`config.mk`:
```
export PLATFORM = asap7
export DESIGN_NAME = fwd_scoreboard
export DESIGN_NICKNAME = d
export VERILOG_FILES = /design/src/rtl/fwd_scoreboard.sv
export SDC_FILE = /design/constraint.sdc
export NUM_CORES = 1
export LEC_CHECK = 0
export BUFFER_PORTS_ARGS = -buffer_cell BUFx2_ASAP7_75t_R
export CORE_AREA = 2.5 2.5 10.4 10.6
export CORNER = BC
export CTS_CLUSTER_SIZE = 40
export DETAILED_ROUTE_END_ITERATION = 12
export DIE_AREA = 0 0 12.9 13.1
export GPL_TIMING_DRIVEN = 1
export PLACE_DENSITY = 0.78
export SLEW_MARGIN = 20
export SYNTH_ARGS = -nofsm -noshare
export SYNTH_HDL_FRONTEND = slang
export SYNTH_SLANG_ARGS = --single-unit
export TNS_END_PERCENT = 1
```
`constraint.sdc`:
```
# times in ps, capacitances in fF
create_clock -name clk -period 240 [get_ports clk]
set_clock_uncertainty 10 [all_clocks]
set_input_delay 12 -clock clk [delete_from_list [all_inputs] [get_ports clk]]
set_output_delay 12 -clock clk [all_outputs]
set_load 2 [all_outputs]
```
`src/rtl/fwd_scoreboard.sv`:
```
// Operand forwarding and load-use hazard unit beside the ID/EX register.
// A shift-register scoreboard tracks DEPTH in-flight writes; entry 0 is the youngest (EX/MEM).
module fwd_scoreboard #(
  parameter int REG_ADDR_W = 5,
  parameter int NUM_SRC    = 2,
  parameter int DEPTH      = 3,
  parameter int LOAD_READY = 1,
  parameter int SEL_W      = $clog2(DEPTH + 1),
  parameter int CNT_W      = 16
) (
  input  logic                          clk,
  input  logic                          rst,
  input  logic                          issue_valid,
  input  logic [REG_ADDR_W-1:0]         issue_dest,
  input  logic                          issue_reg_write,
  input  logic                          issue_is_load,
  input  logic [NUM_SRC*REG_ADDR_W-1:0] src_reg,
  input  logic [NUM_SRC-1:0]            src_used,
  input  logic                          flush,
  output logic [NUM_SRC*SEL_W-1:0]      forward_sel,
  output logic                          stall,
  output logic [CNT_W-1:0]              stall_count
);

  logic [DEPTH-1:0]      v_q, v_d;
  logic [DEPTH-1:0]      wr_q, wr_d;
  logic [DEPTH-1:0]      ld_q, ld_d;
  logic [REG_ADDR_W-1:0] dest_q [DEPTH];
  logic [REG_ADDR_W-1:0] dest_d [DEPTH];
  logic [DEPTH-1:0]      ready;
  logic [NUM_SRC-1:0]    hazard;
  logic [CNT_W-1:0]      cnt_q, cnt_d;

  // Load data only becomes forwardable once it has reached entry LOAD_READY.
  generate
    for (genvar gk = 0; gk < DEPTH; gk++) begin : g_ready
      localparam bit LOAD_STAGE_OK = (gk >= LOAD_READY);
      assign ready[gk] = !ld_q[gk] || LOAD_STAGE_OK;
    end
  endgenerate

  generate
    for (genvar gi = 0; gi < NUM_SRC; gi++) begin : g_src
      logic [REG_ADDR_W-1:0] src;
      logic [DEPTH-1:0]      match;
      logic [SEL_W-1:0]      sel;
      logic                  haz;
      logic                  found;

      assign src = src_reg[gi*REG_ADDR_W +: REG_ADDR_W];

      for (genvar gk = 0; gk < DEPTH; gk++) begin : g_match
        assign match[gk] = v_q[gk] && wr_q[gk] && src_used[gi] &&
                           (dest_q[gk] == src) && (dest_q[gk] != '0);
      end

      // Youngest match decides alone, so an unready young load blocks older ready data.
      always_comb begin
        sel   = '0;
        haz   = 1'b0;
        found = 1'b0;
        for (int k = 0; k < DEPTH; k++) begin
          if (!found && match[k]) begin
            found = 1'b1;
            if (ready[k]) begin
              sel = SEL_W'(k + 1);
            end else begin
              haz = 1'b1;
            end
          end
        end
      end

      assign forward_sel[gi*SEL_W +: SEL_W] = sel;
      assign hazard[gi]                     = haz;
    end
  endgenerate

  assign stall = issue_valid && !flush && (|hazard);

  // A stalled or flushed consumer enters the scoreboard as a bubble.
  always_comb begin
    v_d[0]    = issue_valid && !stall && !flush;
    wr_d[0]   = issue_reg_write;
    ld_d[0]   = issue_is_load;
    dest_d[0] = issue_dest;
  end

  generate
    for (genvar gk = 1; gk < DEPTH; gk++) begin : g_shift
      always_comb begin
        v_d[gk]    = v_q[gk-1];
        wr_d[gk]   = wr_q[gk-1];
        ld_d[gk]   = ld_q[gk-1];
        dest_d[gk] = dest_q[gk-1];
      end
    end
  endgenerate

  always_comb begin
    cnt_d = cnt_q;
    if (stall && (cnt_q != '1)) begin
      cnt_d = cnt_q + 1'b1;
    end
  end

  always_ff @(posedge clk) begin
    if (rst) begin
      v_q   <= '0;
      wr_q  <= '0;
      ld_q  <= '0;
      cnt_q <= '0;
    end else begin
      v_q   <= v_d;
      wr_q  <= wr_d;
      ld_q  <= ld_d;
      cnt_q <= cnt_d;
    end
  end

  // Destination tags are qualified by v, so they need no reset.
  always_ff @(posedge clk) begin
    for (int k = 0; k < DEPTH; k++) begin
      dest_q[k] <= dest_d[k];
    end
  end

  assign stall_count = cnt_q;

endmodule

```
# --- After elaboration in Yosys (flattened, before gate mapping) ---
# Memory sizes are Yosys's and may differ from the RTL's.
# Cells that the tools add are included.
# W data, S select, Z words.
word_totals:
  reg_bits: 23
  latch_bits: 0
  ramBits: 15
  rom_bits: 0
  out_inout_bits: 21
  word_cells: 67
  n_memories: 1
memory_table:
  columns: ["memory", "depth", "width", "read_ports", "rd_clocked_by_memory_dff", "wr", "line_no", "rtl"]
  rows:
  - ["dest_q", 3, 5, 3, 0, 3, "28", "logic [REG_ADDR_W-1:0] dest_q [DEPTH];"]
classes:
  add_sub_neg: 1
  mul: 0
  n_div: 0
  order_cmp: 0
  n_eq_ne: 7
  shift: 0
  n_mux: 14
  n_bitwise: 0
  n_reduce_logical: 40
ops:
  columns: ["op", "n"]
  rows:
  - ["$eq A5 B5 Y1", 6]
  - ["$logic_and A1 B1 Y1", 30]
  - ["$add A16 B1 Y16 const B", 1]
  - ["$ne A16 B16 Y1 const B", 1]
  - ["$reduce_bool A5 Y1", 3]
  - ["$mux W2", 5]
  - ["$mux W1", 9]
  - ["$logic_not A1 Y1", 6]
  - ["$reduce_or A2 Y1", 1]

# --- Longest topological paths before layout ---
# Gate-level depths: netlist of run 1.
depth:
  word_depth: 11
  ltp_mapped: 10

# --- Least setup slack after synthesis of run 1 ---
# OpenSTA, ideal clock, no wires.
synth_timing:
  kind: "flip-flop to flip-flop"
  from: "memory dest_q[0][4]"
  to: "register cnt_q[12], in the netlist stall_count[12]"
  setup_time_ps: 15.2
  t_arrival_ps: 215.6
  required_time_ps: 214.8
  path_slack_ps: -0.8
  stages_incl_launch_ff: 10
  path_cell_list: "DFFHQNx1 XNOR2x1 OR4x1 OR5x1 BUFx6f AO21x2 BUFx6f BUFx12f OAI21x1 AND3x2"
synth_rtl:
  columns: ["element", "line_no", "rtl"]
  rows:
  - ["start: declaration", "28", null]
  - ["end signal: assignment", "117", "cnt_q <= cnt_d;"]
  - ["end: declaration", "32", "logic [CNT_W-1:0] cnt_q, cnt_d;"]

==> results of run 1 <==
==> worst max path at each step <==
stage	cells past startpoint	slack, ps	endpoint	from
finish	7	-27	forward_sel[0]	dest_q[0][2]$_DFF_P_
global placement	6	3	stall_count[10]$_SDFFE_PP0P_	dest_q[0][0]$_DFF_P_
CTS	8	-27	forward_sel[2]	dest_q[0][2]$_DFF_P_
global route	8	-34	forward_sel[2]	dest_q[0][2]$_DFF_P_
detailed placement	6	1	stall_count[10]$_SDFFE_PP0P_	dest_q[0][0]$_DFF_P_
floorplan	9	0.2	stall_count[12]$_SDFFE_PP0P_	dest_q[0][4]$_DFF_P_
==> layout make-up <==
| class | count | area (sq um) |
|---|---|---|
| flip-flops and latches | 38 | 11.10 |
| multi-input cells | 130 | 16.58 |
| clock inverters | 1 | 0.07290 |
| clock buffers | 7 | 0.8311 |
| fillers | 315 | 22.74 |
| repair buffers | 89 | 6.794 |
| well taps | 58 | 1.691 |
| inverters | 34 | 1.502 |
==> where the power goes <==
part           internal [mW]  switching [mW]  leakage (nW)  total, mW
logic                 0.0447          0.0228          18.1     0.0676
clock network         0.0870          0.0839         0.723      0.171
registers              0.239         0.00839          6.07      0.248
==> layout by cell type, fill, tap and decap left out, types with 2 or more instances in the layout <==
cell type  count
BUFx2         81
DFFHQNx1      37
INVx1         33
XNOR2x2       15
NOR2x1        13
XOR2x2        11
OR3x1         11
BUFx3         11
OR4x1          7
OAI21x1        7
AO21x1         6
AND5x1         5
NAND2x1        5
AND3x2         5
XNOR2x1        4
OR5x1          4
AND4x1         4
NOR3x2         4
AND3x1         4
AOI21x1        3
OA31x2         3
OR3x4          2
AO21x2         2
AO31x2         2
OR2x2          2
OA211x2        2
AND2x2         2
BUFx12         2
BUFx6f         2
==> sequential cells by signal, indices dropped and copies added, names as in the netlist <==
name,flops
stall_count,16
ld_q,1
v_q,3
dest_q,15
wr_q,3
==> cells in the mapped netlist (all sizes together) (2+ instances only) <==
cell / number
NAND2: 6
OR4: 8
NOR3: 4
AND3: 9
OAI21: 7
OR2: 3
XNOR2: 19
AND2: 2
OR3: 13
AND5: 5
OA31: 3
OA211: 2
BUF: 9
AOI21: 3
AO31: 2
XOR2: 11
NOR2: 13
DFFHQN: 38
AO21: 8
AND4: 4
INV: 34
OR5: 4
==> critical path: cells and delay by family, from the launching register on <==
family / cells / cell delay, ps
flip-flops: 1 / 53
buffers and inverters: 1 / 16
AND/OR/NAND/NOR: 5 / 114
AO/OA/AOI/OAI: 1 / 21
==> metal layers <==
layer  up-vias  global-route usage (%)  wire length, um
M7           -                       0                0
M6           0                       0                0
M5           0                   2.663               54
M4          31                   1.511               52
M3         108                   9.200              290
M2        1116                   8.869              215
M1         873                       -                -
==> logic make-up (layout without fill, tap and decap cells) <==
| group | Yosys count | count (layout) | share of synthesized area [%] |
|---|---|---|---|
| AOI/OAI and AO/OA | 28 | 28 | 12.39 |
| xor gates and xnor gates | 30 | 30 | 16.10 |
| buffers and inverters | 43 | 131 | 8.968 |
| DFF | 38 | 38 | 36.64 |
| and+or+nand+nor | 72 | 72 | 25.89 |
==> per-stage QoR <==
step / std cells / power [mW] / worst slack, ps / utilization (%) / setup TNS [ps]
2_1_floorplan: 211 / 0.2955 / 0.1619 / - / 0
3_3_place_gp: 312 / 0.3107 / 2.562 / 56.67 / 0
3_5_place_dp: 312 / 0.3112 / 1.336 / 56.67 / 0
4_1_cts: 357 / 0.4864 / -26.84 / 62.88 / -123.3
5_1_grt: 357 / 0.4962 / -33.89 / 62.90 / -179.9
6_report: 357 / 0.4860 / -26.54 / 62.90 / -120.7
==> timing repair <==
action                                  4_1_cts  5_1_grt
setup buffers                                 2        0
pin swaps                                     8        5
endpoints found under the setup margin        7       13
hold buffers                                 35        0
resized for setup                             6        1
hold endpoints to repair                     18        0
==> results.md, run 1 <==
* Min-delay src: issue_valid
* Critical Path AT at 245 ps
* Final setup fails at 7
* Post-Syn Instances at 211
* Hold Path End: v_q[0]$_SDFF_PP0_
* Leading area contributor after synthesis: DFFHQNx1
* Placed Instance Area at 34.74 sq um
* Register area share after synthesis at 36.64%
* Fin. Hold Viols at 0
* Total GRT Usage at 4.554%
* Area delta synth->final at 27.53%
* Die Area at 169.0 sq um
* CP peak stage delay at 53 ps
* Critical path's slowest cell: DFFHQNx1
* Synth Register Bits at 38
* Num rows at 29
* Drt first pass iters at 3
* Core area at 61.31 sq um
* Fin crit share at 111.1%
* H-tree depth at 2
* Worst-skew pair later-pin latency at 40 ps
* Worst Tran Pin Value at 65.17 ps
* Failing checks: setup timing
* Asr flop ratio synth at 0%
* GRT overflow at 0
* Leakage at 24.92 nW
* Status: finished, violations left
* Die width at 12.90 um
* Setup crit end kind: output port
* Vias in the first global route at 2142
* R2R Setup Slk at -5 ps
* Worst endpoint required time at 218 ps
* Crit Path Max Fanout at 5
* Pin count of the biggest net entering global routing at 14
* Worst-path cell chain: AND5x1 > OR5x1 > OR2x6 > NAND2x2 > OR4x1 > AO22x1 > BUFx2
* Remaining DRCs at 0
* Die Ht at 13.10 um
* Crit path launch type: flop
* Total number of yosys warnings at 2
* Slew Limit Fails at 0
* Reg clk slew, reported paths at 28 ps
* Io pins at 44
* I/O Buffers at 43
* Commonest register cell after synthesis: DFFHQNx1
* Synth Net Count at 234
* Min Tclk post-route at 266.5 ps
* Area share of the largest cell type after synthesis at 36.64%
* Slew headroom at 79.63%
* Gpl congestion at 0.5384
* Hold WC Path Type: in -> reg
* Via count at 2128
* CP Class: reg -> out
* # Max-Cap Violations at 0
* Fmax at 3752 MHz
* Reg2reg end: stall_count[13]$_SDFFE_PP0P_
* Cells on Worst Hold Path at 5
* Clock Sinks at 38
* Final worst slack at -26.54 ps
* VDD IR-drop max at 3.146 mV
* 1st-iter DRT viols at 39
* Pwr per Cell Area at 12600 nW/um^2
* Reg2reg path depth at 8
* Synthesized cell area at 30.24 sq um
* Total CTS buffers at 5
* Nets at 321
* Antenna cells at 0
* Final WL at 612 um
* Clock Tree Buf Depth at 2
* FF-to-FF Start: dest_q[0][2]$_DFF_P_
* Via density at 5.961
* Post-synthesis cell type count at 35
* Proportion of layout cells with a drive suffix above 1 at 50.84%
* Root Driver: BUFx2
* WHS at 6.832 ps
* Unrepaired setup endpoints after global routing: true
* Cells taking the most area after synthesis: DFFHQNx1, XNOR2x2, XOR2x2, INVx1, NOR3x2
* HPWL after DPL at 481.7 um
* TritonCTS clock tree: built
* Mean Syn Cell Area at 0.1433 sq um
* Effective utilization at floorplan at 49.32%
* Antenna Nets Post-Route at 0
* Drt wl/cell at 1.714 um
* Final instance area at 38.56 sq um
* First-pass GRT wire length at 994 um
Power figures use the tool's default switching activity.
==> run 2: changes to the inputs <==
--- a/config.mk
+++ b/config.mk
@@ -6,13 +6,13 @@
 export NUM_CORES = 1
 export LEC_CHECK = 0
 export BUFFER_PORTS_ARGS = -buffer_cell BUFx2_ASAP7_75t_R
-export CORE_AREA = 2.5 2.5 10.4 10.6
+export CORE_AREA = 2.5 2.5 9.7 9.9
 export CORNER = BC
 export CTS_CLUSTER_SIZE = 40
 export DETAILED_ROUTE_END_ITERATION = 12
-export DIE_AREA = 0 0 12.9 13.1
+export DIE_AREA = 0 0 12.2 12.4
 export GPL_TIMING_DRIVEN = 1
-export PLACE_DENSITY = 0.78
+export PLACE_DENSITY = 0.87
 export SLEW_MARGIN = 20
 export SYNTH_ARGS = -nofsm -noshare
 export SYNTH_HDL_FRONTEND = slang
==> constraint.sdc (replaced) <==
# times in ps, capacitances in fF
create_clock -name clk -period 330 [get_ports clk]
set_clock_uncertainty 10 [all_clocks]
set_input_delay 16.5 -clock clk [delete_from_list [all_inputs] [get_ports clk]]
set_output_delay 16.5 -clock clk [all_outputs]
set_load 2 [all_outputs]
==> run 2 against run 1 <==
- the flow now finishes without violations
- global-route usage rose by 0.40 points
- highest routed layer unchanged
- utilization rose by 11 points
- clock power fell by 26%
- wire length fell by 3.1%
- final cell count fell by 5.3%
- worst setup slack improved by 75 ps
- critical endpoint is now forward_sel[2]
- die area fell by 10%
- first-iteration DRC count rose by 120%
- non-clock buffer count fell by 13
- sequential share of layout area rose by 1.2 points
==> results.md, run 2 (same netlist as run 1, synthesis figures left out) <==
* Largest register FFs at 16
* Die width at 12.20 um
* Drt wl/cell at 1.754 um
* Via count at 2063
* Min Tclk post-route at 281.9 ps
* Worst-skew pair later-pin latency at 40 ps
* CTS-repair resized insts at 0
* Hold WC Path Type: in -> reg
* Net Sw Frac at 23.50%
* Unrepaired setup endpoints after global routing: false
* Final core occ at 73.98%
* GRT overflow at 0
* Io pins at 44
* Clock share of power at 35.8%
* Total GRT Usage at 4.949%
* Clock Sinks at 38
* Antenna cells at 0
* Fmax at 3547 MHz
* Critical path's slowest cell: OR5x1
* H-tree depth at 2
* Final worst slack at 48.06 ps
* Worst endpoint required time at 304 ps
* Pint at 0.2722 mW
* Core area at 50.04 sq um
* Setup crit end kind: output port
* Status: completed
* Slew headroom at 78.83%
* Commonest non-fill, non-tap cell in the layout: BUFx2
* Critical Path AT at 255 ps
* Clock Tree Buf Depth at 2
* Vias in the first global route at 2065
* VDD IR-drop max at 2.599 mV
* FF-to-FF Start: dest_q[0][4]$_DFF_P_
* Num rows at 26
* Pre-CTS WS at 70.97 ps
* Cells on Worst Hold Path at 5
* TritonCTS clock tree: built
* I/O Buffers at 43
* Final TNS setup at 0 ps
* 1st-iter DRT viols at 84
* Worst-path cell chain: XNOR2x1 > OR4x1 > OR5x1 > NAND3x1 > NAND2x1 > OAI21x1 > BUFx2
* R2R Setup Slk at 63 ps
* Placed insts at 297
* Net Switching at 0.08362 mW
* Final setup fails at 0
* Most frequent cells in the layout: BUFx2, DFFHQNx1, INVx1
* CP Class: reg -> out
* Pwr per Cell Area at 9612 nW/um^2
* Remaining DRCs at 0
* Root Driver: BUFx2
* Slew Limit Fails at 0
* First-pass GRT wire length at 967 um
* Reg2reg end: stall_count[13]$_SDFFE_PP0P_
* Drt first pass iters at 4
* Fin. Hold Viols at 0
* DR WL M3 at 272 um
* Family with the most delay on the worst path: simple AND/OR/NAND/NOR gates
* Final WL at 593 um
* Reg2reg path depth at 6
* Via density at 6.104
* Gpl congestion at 0.5378
* Die Area at 151.3 sq um
* Effective utilization at floorplan at 60.43%
* # Max-Cap Violations at 0
* Crit path launch type: flop
* Die Ht at 12.40 um
* Pin count of the biggest net entering global routing at 18
* Finished Layout Cells at 338
* Min-delay src: flush
* WHS at 4.144 ps
* Antenna Nets Post-Route at 0
* Worst Tran Pin Value at 67.73 ps
* Crit Path Max Fanout at 7
* Nets at 308
* Proportion of layout cells with a drive suffix above 1 at 47.20%
* Leakage at 22.54 nW
* Worst path bufs/invs at 1
* CP peak stage delay at 52 ps
* Comb power frac at 13.6%
* Fin crit share at 85.44%
* HPWL after DPL at 467 um
* Reg clk slew, reported paths at 28 ps
* Hold Path End: v_q[0]$_SDFF_PP0_
* Flop pwr share at 50.6%
* Routed wl M4 at 59 um
* FILL cells at 236
* Total CTS buffers at 5
* Routed length on M2 at 211 um
* Area delta synth->final at 22.42%
[run 2: worst max-delay path by stage]
stage	startpoint	end	slack, ps	cells after the start
2_1_floorplan	dest_q[0][4]$_DFF_P_	stall_count[12]$_SDFFE_PP0P_	89	9
3_3_place_gp	dest_q[0][1]$_DFF_P_	stall_count[6]$_SDFFE_PP0P_	74	6
3_5_place_dp	dest_q[0][0]$_DFF_P_	stall_count[6]$_SDFFE_PP0P_	71	6
4_1_cts	dest_q[0][0]$_DFF_P_	forward_sel[2]	48	7
5_1_grt	dest_q[0][0]$_DFF_P_	forward_sel[2]	40	7
6_report	dest_q[0][4]$_DFF_P_	forward_sel[2]	48	7
[run 2: layer usage]
layer / track usage, % / share of wire [%] / vias to the layer above
M5: 2.772 / 8.3 / 0
M3: 9.514 / 46 / 121
M7: 0 / 0 / -
M4: 2.174 / 9.9 / 32
M2: 9.801 / 36 / 1063
M1: - / - / 847
M6: 0 / 0 / 0
[run 2: final cells by class]
type                    count  area (sq um)  share of cell area [%]
multi-input cells         130         16.45                   44.43
flip-flops and latches     38         11.08                   29.93
repair buffers             76         5.540                   14.97
well taps                  52         1.516                   4.096
inverters                  34         1.487                   4.017
clock buffers               7        0.8748                   2.363
clock inverters             1       0.07290                  0.1969
[run 2: what timing repair did]
action                    4_1_cts  5_1_grt
setup buffers                   0        0
hold endpoints to repair       18        0
hold buffers                   33        0
[run 2: worst register-to-register path, stage by stage, from the launching register on]
cell and delay [ps]:
DFFHQNx1 51, XNOR2x1 20, OR4x1 27, OR5x1 52
AO21x2 48, OR3x1 33, AOI221x1 13
[run 2: power by group through the flow]
stage / Clock (mW) / Sequential, mW / Combinational (mW)
2_1_floorplan: 0 / 0.186 / 0.0293
3_3_place_gp: 0 / 0.186 / 0.0394
3_5_place_dp: 0 / 0.186 / 0.0397
4_1_cts: 0.129 / 0.180 / 0.0481
5_1_grt: 0.134 / 0.180 / 0.0503
6_report: 0.127 / 0.180 / 0.0485
[run 2: metrics by stage]
stage / power, mW / instance area, sq um
global placement: 0.2256 / 33.67
detailed placement: 0.2262 / 33.67
finish: 0.3558 / 37.02
floorplan: 0.2150 / 30.24
CTS: 0.3568 / 37.02
global route: 0.3642 / 37.02
